### src/rtl/alu_exec_ctrl.sv
// alu_exec_ctrl
// Operand-supply and result-writeback controller wrapped around an external
// 4-bit combinational ALU. It owns a small register bank and a flag register,
// accepts one operation at a time over valid/ready, presents registered
// operands to the ALU, captures its result and flags, and writes them back
// through a three-state sequence IDLE -> EXEC -> WB.
module alu_exec_ctrl #(
  parameter int W    = 4,  // data width, tied to the ALU width
  parameter int NREG = 4   // register count, addressed by 2-bit fields
) (
  input  logic         clk,
  input  logic         rst_n,

  // Operation request
  input  logic         op_valid,
  output logic         op_ready,
  input  logic [1:0]   op_code,
  input  logic         op_l,
  input  logic [1:0]   op_rs,
  input  logic [1:0]   op_rt,
  input  logic [1:0]   op_rd,
  input  logic         op_we,

  // Direct register load
  input  logic         load_valid,
  input  logic [1:0]   load_addr,
  input  logic [W-1:0] load_data,

  // ALU interface
  output logic [W-1:0] alu_a,
  output logic [W-1:0] alu_b,
  output logic [1:0]   alu_op,
  output logic         alu_l,
  input  logic [W-1:0] alu_r,
  input  logic         alu_zero,
  input  logic         alu_carry,
  input  logic         alu_sign,

  // Status
  output logic [2:0]   flags,
  output logic         done,

  // Debug read port
  input  logic [1:0]   dbg_addr,
  output logic [W-1:0] dbg_data
);

  typedef enum logic [1:0] {
    IDLE = 2'd0,
    EXEC = 2'd1,
    WB   = 2'd2
  } state_t;

  state_t state;
  state_t state_next;

  // Per-cycle actions decoded from the current state and requests
  logic load_en;   // direct load into the bank this edge
  logic accept;    // operation accepted this edge
  logic cap_en;    // capture ALU outputs this edge
  logic wb_en;     // commit result and flags this edge

  // Register bank and pipeline holding registers
  logic [W-1:0] regs [NREG];
  logic [1:0]   rd_q;     // destination of the operation in flight
  logic         we_q;     // write enable of the operation in flight
  logic [W-1:0] res;      // captured ALU result
  logic [2:0]   fres;     // captured {sign, carry, zero}

  // Handshake and status outputs are pure functions of state and requests.
  assign op_ready = (state == IDLE) && !load_valid;
  assign done     = (state == WB);
  assign dbg_data = regs[dbg_addr];

  // State register.
  // NOTE: every clocked block uses non-blocking (<=) assignments so all
  // registers sample the pre-edge values and no read/write ordering race
  // exists between blocks.
  always_ff @(posedge clk) begin
    if (!rst_n) begin
      state <= IDLE;
    end else begin
      state <= state_next;
    end
  end

  // Next-state and action decode; a load in IDLE always beats an operation.
  // NOTE: every signal written here gets a default first, so no path leaves
  // a value unassigned and no latch is inferred.
  always_comb begin
    state_next = state;
    load_en    = 1'b0;
    accept     = 1'b0;
    cap_en     = 1'b0;
    wb_en      = 1'b0;
    case (state)
      IDLE: begin
        if (load_valid) begin
          load_en = 1'b1;
        end else if (op_valid) begin
          accept     = 1'b1;
          state_next = EXEC;
        end
      end
      EXEC: begin
        cap_en     = 1'b1;
        state_next = WB;
      end
      WB: begin
        wb_en      = 1'b1;
        state_next = IDLE;
      end
      default: begin
        state_next = IDLE;
      end
    endcase
  end

  // Register bank: direct loads in IDLE, result writeback in WB. The two
  // enables come from different states and can never be active together.
  // NOTE: the bank is small and its contents are architecturally visible
  // through dbg_data, so it is cleared on reset like any other register.
  always_ff @(posedge clk) begin
    if (!rst_n) begin
      for (int i = 0; i < NREG; i++) begin
        regs[i] <= '0;
      end
    end else if (load_en) begin
      regs[load_addr] <= load_data;
    end else if (wb_en && we_q) begin
      regs[rd_q] <= res;
    end
  end

  // ALU operand and control registers: loaded only on accept and held
  // stable through EXEC and WB so the ALU sees a steady input.
  always_ff @(posedge clk) begin
    if (!rst_n) begin
      alu_a  <= '0;
      alu_b  <= '0;
      alu_op <= '0;
      alu_l  <= 1'b0;
    end else if (accept) begin
      alu_a  <= regs[op_rs];
      alu_b  <= regs[op_rt];
      alu_op <= op_code;
      alu_l  <= op_l;
    end
  end

  // Destination and write-enable of the operation in flight.
  always_ff @(posedge clk) begin
    if (!rst_n) begin
      rd_q <= '0;
      we_q <= 1'b0;
    end else if (accept) begin
      rd_q <= op_rd;
      we_q <= op_we;
    end
  end

  // Capture ALU result and flags at the end of EXEC; stored unmodified.
  always_ff @(posedge clk) begin
    if (!rst_n) begin
      res  <= '0;
      fres <= '0;
    end else if (cap_en) begin
      res  <= alu_r;
      fres <= {alu_sign, alu_carry, alu_zero};
    end
  end

  // Flag register: updated at the end of every WB, whether or not the
  // result itself is written back.
  always_ff @(posedge clk) begin
    if (!rst_n) begin
      flags <= '0;
    end else if (wb_en) begin
      flags <= fres;
    end
  end

endmodule

### config.mk
export PLATFORM = ihp-sg13g2
export DESIGN_NAME = alu_exec_ctrl
export DESIGN_NICKNAME = d
export VERILOG_FILES = /design/src/rtl/alu_exec_ctrl.sv
export SDC_FILE = /design/constraint.sdc
export NUM_CORES = 1
export LEC_CHECK = 0
export BUFFER_PORTS_ARGS = -buffer_cell sg13g2_buf_2
export CORE_MARGIN = 18
export CORE_UTILIZATION = 59
export CTS_CLUSTER_SIZE = 4
export DETAILED_ROUTE_END_ITERATION = 6
export PLACE_DENSITY_LB_ADDON = 0.2
export SYNTH_ARGS = -nofsm -noshare
export SYNTH_HDL_FRONTEND = slang
export SYNTH_SLANG_ARGS = --single-unit
### constraint.sdc
create_clock -name clk -period 2.3 [get_ports clk]
set_input_delay 0.345 -clock clk [delete_from_list [all_inputs] [get_ports clk]]
set_output_delay 0.345 -clock clk [all_outputs]
set_load 0.02 [all_outputs]
==> metrics.md, run 1 <==
| Metric | Value |
|---|---|
| Max H-tree Level | 3 |
| Metal3 routed WL | 3070 um |
| Register bit count reported by yosys | 42 |
| Vias in the first global route | about 1800 |
| Pwr Density | 298 nW/um2 |
| Num rows | 21 |
| Synth Flop Type | dfrbpq_1 |
| Gpl congestion | 0.467 |
| Clock sink count | between 40 and 50 |
| F_max | 737 MHz |
| Post-DP HPWL | roughly 5600 um |
| IO Pins | 49 |
| Hold crit path type | input port to register |
| DRT iter0 DRCs | 115 |
| Unique masters post-synth | 28 |
| Gr ovfl total | 0 |
| Die width | 119 um |
| Detail Route Antenna Nets | 0 |
| Share of cells above drive strength 1 | 20.1% |
| Dominant cell type by area after synthesis | dfrbpq_1 |
| Residual DRC | 0 |
| Placed inst area | roughly 4700 um2 |
| Initial core utilization | 61.7% |
| CTS tree | done |
| Minimum clock period | 1.36 ns |
| Worst-path clk slew | 0.04 ns |
| Mapped Cells | 209 |
| Post-synthesis instance area | 4050 um2 |
| Setup_tns | 0 ns |
| Skew final | approximately 0.0044 ns |
| Crit path required time | slightly below 2 ns |
| Antenna violations before repair | 0 |
| Count leader, synth | dfrbpq_1 |
| Status | finished clean |
| Max-slew headroom | 86.0% |
| Largest net degree at the start of global routing | 9 |
| Metal2 WL | ~3900 um |
| Post-route setup slack | 0.944 ns |
| Number of port buffers | 48 |
| Place WS | 0.981 ns |
| Final setup fails | 0 |
| DIE AREA | 14100 um2 |
| Crit path max fanout | 7 |
| Post-route cell area | 4910 um2 |
| Num CTS Buffers | 9 |
| Top post-synthesis cells by count | dfrbpq_1, nand2_1, a21oi_1 |
| TritonRoute pass-1 iters | 4 |
| Final hold vios | 0 |
| Total Nets Final | 338 |
| Maximum root-to-sink buffer count | 2 |
| Cts hold-fix bufs | 0 |
| RSZ-0062 raised after global routing | false |
| CTS root buf | buf_4 |
| Gr usage total | 7.41% |
| Max Cap Viol | 0 |
| Period utilisation layout | roughly three fifths |
| Final wirelength | 7160 um |
| Core area | 6550 um2 |
| Area Growth Syn to Fin | 21.3% |
| Synth warnings | 1 |
| First-pass GRT wire length | 11400 um |
| Crit Path Class | register to output port |
| Static leakage | 128 nW |
| DR WL Metal4 | 163 um |
| CP Launch Type | register |
| Fillers | 293 |
| Setup crit end kind | output port |
| Top-area cell type share of the netlist area | between 50% and 60% |
| Worst EP arrival | approximately 1.0 ns |
| Post-synthesis sequential area ratio | between 50% and 60% |
| Worst-Skew Late Latency | between 0.2 and 0.25 ns |
| Antenna Cells | 0 |
| Die height | roughly 120 um |
| Drt via density | 5.50 |
| Worst hold margin | approximately 0.28 ns |
| Max-slew violation count | 0 |
| Top Metal Used | Metal4 |
| Wirelength per Cell | 22.9 um |
| Well Taps | 0 |
| Area occupied by registers | 2060 um2 |
| Vias | 1723 |
| Post-CTS setup buffers | 0 |
| Avg Inst Size Synth | 19.4 um2 |
| Peak supply drop | 0.00477 V |
| Cts repair resizes | 0 |
| Ranking of synthesized cells by area | dfrbpq_1, mux4_1, mux2_1, a21oi_1, nand2_1 |
| Slew @ Worst Pin | 0.352 ns |
| Core Util, Final | 74.9% |
| Max-fanout violation count | 0 |
| Multi-input gate area | 1820 um2 |
==> state kept, by name, summed over array words and instances, names as in the netlist <==
| name | flops |
|---|---|
| res | 4 |
| regs | 16 |
| rd_q | 2 |
| alu_op | 2 |
| alu_l | 1 |
| state | 2 |
| flags | 3 |
| alu_a | 4 |
| fres | 3 |
| alu_b | 4 |
| we_q | 1 |
==> layout by cell type, fill, tap and decap left out, types with 2 or more instances in the layout <==
cell      count
nor2b_1       4
mux4_1       12
and2_1       12
o21ai_1      11
a21oi_1      25
buf_2        48
inv_1        13
nand2_1      26
mux2_1       17
buf_4         9
a22oi_1       3
nor2b_2       2
buf_1        12
tiehi        42
nor2_1        4
dfrbpq_1     42
nand2b_1      3
nand3_1      20
==> stage by stage <==
stage / instances / total power, W
floorplan: 250 / 0.00111
global placement: 298 / 0.00115
detailed placement: 298 / 0.00115
CTS: 313 / 0.00147
global route: 313 / 0.00151
finish: 313 / 0.00146
==> logic make-up after synthesis <==
| logic type | Yosys count | share of synthesized area, % |
|---|---|---|
| compound gates | 40 | 9.24 |
| buf+inv | 19 | 3.99 |
| flops | 42 | 50.9 |
| mux | 29 | 18.9 |
| other cells | 1 | 0.179 |
| simple gates | 78 | 16.8 |
==> final cells by class <==
cell class              instances  area share [%]
clock buffers                   9            2.66
tie cells                      42            6.21
inverters                       7           0.777
multi-input cells             147            37.1
clock inverters                 6           0.666
repair buffers                 60            10.7
flip-flops and latches         42            41.9
==> power breakdown <==
part | switching (W) | total (W) | internal, W
Clock | 0.000172 | 0.000323 | 0.000152
Combinational | 0.0000586 | 0.000120 | 0.0000612
Sequential | 0.0000105 | 0.00102 | 0.00101
==> per-layer routing <==
| layer | vias to the layer above | global-route usage [%] |
|---|---|---|
| Metal1 | 953 | - |
| Metal5 | - | 0 |
| Metal3 | 34 | 10.9 |
| Metal2 | 736 | 19.7 |
| Metal4 | 0 | 0.169 |
==> critical path, cell delays in order (launching register included) <==
cell and delay, ns:
dfrbpq_1 0.24, nor2b_1 0.21, buf_1 0.19, buf_2 0.14
==> path summary, 6_finish.rpt <==
check,startpoint,slack [ns],endpoint,cells past startpoint
hold reg to reg,alu_b[1],0.30,alu_b[1],2
setup reg to reg,state[1],0.97,regs[3][0],5
hold / removal,alu_carry,0.28,fres[1],3
setup / recovery,state[1],0.94,done,3
Power figures use the tool's default switching activity.
==> run 2: changes to the inputs <==
Settings changed: CORE_UTILIZATION 59 to 55.
Clock period 2.3 ns to 1.3 ns, I/O delays scaled along.
==> run 2 against run 1 <==
Effect of this change:
- die area up 5.0%
- register-to-register slack worse by 0.83 ns
- clock-buffer cell count unchanged
- total power is 77% higher
- utilization decreased by 5.1 points
- clock power grew 74%
- worst hold slack worse by 0.15 ns
- via count shrank 0.29%
- clock skew about the same
- first-iteration DRC count decreased by 10%
==> metrics.md, run 2 (synthesis results as in run 1) <==
| Metric | Value |
|---|---|
| F_max | about 840 MHz |
| Skew final | about 0.0042 ns |
| DIE AREA | 14800 um2 |
| Post-CTS setup buffers | 0 |
| Antenna Cells | 0 |
| Die height | 122 um |
| Maximum root-to-sink buffer count | 2 |
| Number of port buffers | 48 |
| Minimum clock period | 1.19 ns |
| Slew @ Worst Pin | 0.297 ns |
| Pwr Density | 521 nW/um2 |
| Gpl congestion | 0.515 |
| Vias | approximately 1700 |
| Num rows | 22 |
| Max Cap Viol | 0 |
| Max-slew violation count | 0 |
| Gr usage total | 7.06% |
| CTS tree | done |
| TritonRoute pass-1 iters | 4 |
| Non-filler cells, final | ~320 |
| Hold crit path type | input port to register |
| Area Growth Syn to Fin | 22.5% |
| Vias in the first global route | 1783 |
| Placed insts | 300 |
| Gr ovfl total | 0 |
| Initial core utilization | 56.9% |
| RSZ-0062 raised after global routing | false |
| Largest net degree at the start of global routing | 9 |
| Cts repair resizes | 0 |
| Metal3 routed WL | 3080 um |
| Num CTS Buffers | 9 |
| DRT iter0 DRCs | slightly above 100 |
| Final wirelength | 7180 um |
| Worst-Skew Late Latency | 0.23 ns |
| Well Taps | 0 |
| Post-DP HPWL | 5710 um |
| Final hold vios | 0 |
| Commonest non-fill, non-tap cells in the layout | buf_2, dfrbpq_1, tiehi, nand2_1, a21oi_1 |
| Drt via density | 5.40 |
| Antenna violations before repair | 0 |
| Detail Route Antenna Nets | 0 |
| Period utilisation layout | 91.4% |
| Worst EP arrival | ~0.99 ns |
| Metal2 WL | 4010 um |
| Clock sink count | 42 |
| Largest reg by FF count | regs |
| Crit path max fanout | 7 |
| Setup crit end kind | output port |
| Core area | a little over 7000 um2 |
| Max-slew headroom | ~88% |
| Die width | about 120 um |
| Setup_tns | 0 ns |
| Peak supply drop | 0.00614 V |
| Most common cell after layout, fill and taps aside | buf_2 |
| CTS root buf | buf_4 |
| Total Nets Final | 343 |
| Share of cells above drive strength 1 | 21.1% |
| Core Util, Final | a little over two thirds |
| Max-fanout violation count | 0 |
| Final setup fails | 0 |
| Crit Path Class | register to output port |
| Static leakage | 156 nW |
| Max reg flops | 16 |
| First-pass GRT wire length | 11300 um |
| IO Pins | 49 |
| CP Launch Type | register |
| Residual DRC | 0 |
| Crit path required time | 1.11 ns |
| Wirelength per Cell | roughly 23 um |
| DR WL Metal4 | between 80 and 90 um |
| Status | finished clean |
| Worst-path clk slew | ~0.050 ns |
| Max H-tree Level | 3 |
| Cts hold-fix bufs | 0 |
-- run 2: cell count changes in the layout (fill, tap and decap cells not counted) --
| cell | before | now |
|---|---|---|
| buf_4 | 9 | 10 |
| buf_1 | 12 | 13 |
| buf_2 | 48 | 51 |
-- run 2: stage by stage --
stage	hold slack, ns	power, W	cell area [um2]	setup WS, ns
CTS	0.121	0.00260	4930	0.0885
floorplan	0.274	0.00197	4340	0.213
detailed placement	0.283	0.00204	4760	0.112
global route	0.123	0.00267	4960	0.0117
global placement	0.280	0.00203	4760	0.167
finish	0.129	0.00258	4960	0.112
-- run 2: area by class of cell --
type                            count  area, um2
Clock buffer                        9        131
Clock inverter                      6       32.7
Fill cell                         355       2150
Inverter                            7       38.1
Multi-Input combinational cell    147       1820
Sequential cell                    42       2060
Tie cell                           42        305
Timing Repair Buffer               65        572
-- run 2: report_power, final --
part / switching [W] / internal (W) / total [W]
Clock: 0.000294 / 0.000268 / 0.000562
Combinational: 0.000106 / 0.000112 / 0.000218
Sequential: 0.0000173 / 0.00178 / 0.00180
Total: 0.000417 / 0.00216 / 0.00258
-- run 2: critical path: stages (launching register included) --
cell      delay [ns]
dfrbpq_1        0.25
nor2b_1         0.19
buf_1           0.18
buf_2           0.14
-- run 2: worst paths after layout --
| path | start | end | slack, ns | cells past startpoint |
|---|---|---|---|---|
| setup / recovery | state[1] | done | 0.11 | 3 |
| hold / removal | alu_zero | fres[0] | 0.13 | 3 |
| setup reg to reg | state[1] | regs[0][0] | 0.14 | 4 |
| hold reg to reg | fres[1] | flags[1] | 0.29 | 2 |
-- run 2: per-layer routing --
layer   vias up  part of all wire (%)  track usage, %
Metal1      966                     -               -
Metal2      734                    56            18.3
Metal3       18                    43            10.8
Metal4        0                   1.2               0
Metal5        -                     0               0
==> run 3: changes to the inputs <==
Settings changed: PLACE_DENSITY set to 0.79, PLACE_DENSITY_LB_ADDON 0.2 to not set.
==> run 3 against run 2 <==
Effect of this change:
- die area did not move
- routed wire length down 2.1%
- clock power about the same
- critical path type unchanged
==> metrics.md, run 3 (synthesis results as in run 1) <==
| Metric | Value |
|---|---|
| Max-slew headroom | 88.5% |
| WP depth | 3 |
| Cts hold-fix bufs | 0 |
| Slew @ Worst Pin | 0.290 ns |
| Reg2reg path depth | 5 |
| CTS tree | done |
| First-pass GRT wire length | 11400 um |
| DIE AREA | approximately 15000 um2 |
| Residual DRC | 0 |
| F_max | approximately 860 MHz |
| Worst-path clk slew | 0.05 ns |
| Pwr Density | just over 500 nW/um2 |
| Worst hold margin | 0.130 ns |
| Worst path max stage delay | 0.23 ns |
| Vias in the first global route | 1859 |
| Most common cell after layout, fill and taps aside | buf_2 |
| WP buf/inv | 2 |
| Antenna Cells | 0 |
| Final wirelength | roughly 7000 um |
| Grt peak-use layer | Metal2 |
| Die width | 122 um |
| Slowest cell on the critical path | dfrbpq_1 |
| Num CTS Buffers | 9 |
| Worst-Skew Late Latency | 0.23 ns |
| IO Pins | 49 |
| Final setup fails | 0 |
| Detail Route Antenna Nets | 0 |
| Core area | 7110 um2 |
| Max-slew violation count | 0 |
| Post-DP HPWL | 5570 um |
| Largest net degree at the start of global routing | 9 |
| Final hold vios | 0 |
| Hold crit path type | input port to register |
| TritonRoute pass-1 iters | 5 |
| Clock sink count | 42 |
| Gr usage total | under 10% |
| Worst EP arrival | 0.96 ns |
| Placed inst area | 4760 um2 |
| Drt via density | roughly 5.5 |
| Gpl congestion | a little under 0.5 |
| Setup crit end kind | output port |
| Max H-tree Level | 3 |
| Worst hold stages | 3 |
| CP Launch Type | register |
| RSZ-0062 raised after global routing | false |
| Static leakage | about 160 nW |
| Maximum root-to-sink buffer count | 2 |
| DRT iter0 DRCs | 82 |
| Status | finished clean |
| Commonest non-fill, non-tap cells in the layout | buf_2, dfrbpq_1, tiehi, nand2_1, a21oi_1 |
| Power Total | around 0.0026 W |
| Setup_tns | 0 ns |
| Die height | 122 um |
| Well Taps | 0 |
| Crit Path Class | register to output port |
| Vias | 1771 |
| Antenna violations before repair | 0 |
| Initial core utilization | 56.9% |
| Metal3 usage | 11.2% |
| Share of cells above drive strength 1 | between 20% and 30% |
| Period utilisation layout | 89.2% |
| Number of port buffers | 48 |
| Worst-path cell chain | nor3_2 -> buf_1 -> buf_2 |
| Max-fanout violation count | 0 |
| Metal2 usage | 17.0% |
| Wirelength per Cell | 21.9 um |
| Total Nets Final | 346 |
| Minimum clock period | roughly 1.2 ns |
| Top Family by Delay on Critical Path | buffers and inverters |
| CTS root buf | buf_4 |
| Peak supply drop | 0.00661 V |
| Crit path required time | between 1 and 1.5 ns |
| Gr ovfl total | 0 |
| Num rows | 22 |
| Max reg flops | 16 |
| Largest reg by FF count | regs |
| Post-route cell area | 4980 um2 |
| Crit path max fanout | 6 |
| Max Cap Viol | 0 |
| Skew final | 0.00692 ns |
| Area Growth Syn to Fin | 23.0% |
| Metal4 Track Usage GR | less than 1% |
[run 3: changes by cell type in the layout (fill, tap and decap cells not counted)]
cell	delta
nor2b_2	+1
buf_2	+3
buf_1	+1
buf_4	-1
nor2b_1	-1
[run 3: worst paths after layout]
check	startpoint	endpoint	slack (ns)
min	alu_r[2]	res[2]	0.13
max reg2reg	state[1]	regs[0][1]	0.18
min reg2reg	alu_op[0]	alu_op[0]	0.30
max	state[1]	op_ready	0.14
[run 3: area by class of cell]
| type | instances | area, um2 |
|---|---|---|
| clock buffer | 9 | 131 |
| clock inverter | 6 | 32.7 |
| fill | 340 | 2130 |
| inverter | 7 | 38.1 |
| multi-input combinational | 147 | 1820 |
| sequential | 42 | 2060 |
| tie | 42 | 305 |
| timing repair buffer | 68 | 591 |
[run 3: routing by layer]
layer	vias to the layer above	wire length, um
Metal5	-	19
Metal4	6	124
Metal3	35	3130
Metal2	763	3750
Metal1	967	-
[run 3: timing repair]
action                     4_1_cts  5_1_grt
gates resized for setup          0        1
setup buffers                    0        6
setup endpoints to repair        0       17
[run 3: per-stage QoR]
step           utilization [%]  cells  setup slack [ns]
3_3_place_gp              67.0    300             0.155
3_5_place_dp              67.0    300            0.0804
6_report                  70.1    321             0.140
4_1_cts                   69.3    315            0.0569
2_1_floorplan                -    250             0.213
5_1_grt                   70.1    321            0.0370
[run 3: where the power goes]
part           switching (W)  internal (W)  total (W)
clock network       0.000291      0.000268   0.000560
registers          0.0000177       0.00178    0.00180
logic               0.000106      0.000113   0.000219
[run 3: worst register-to-register path, stage by stage (launching register included)]
cell and delay (ns):
dfrbpq_1 0.25, nor2b_2 0.17, nand4_1 0.14, a22oi_1 0.17
buf_2 0.13, mux2_1 0.15
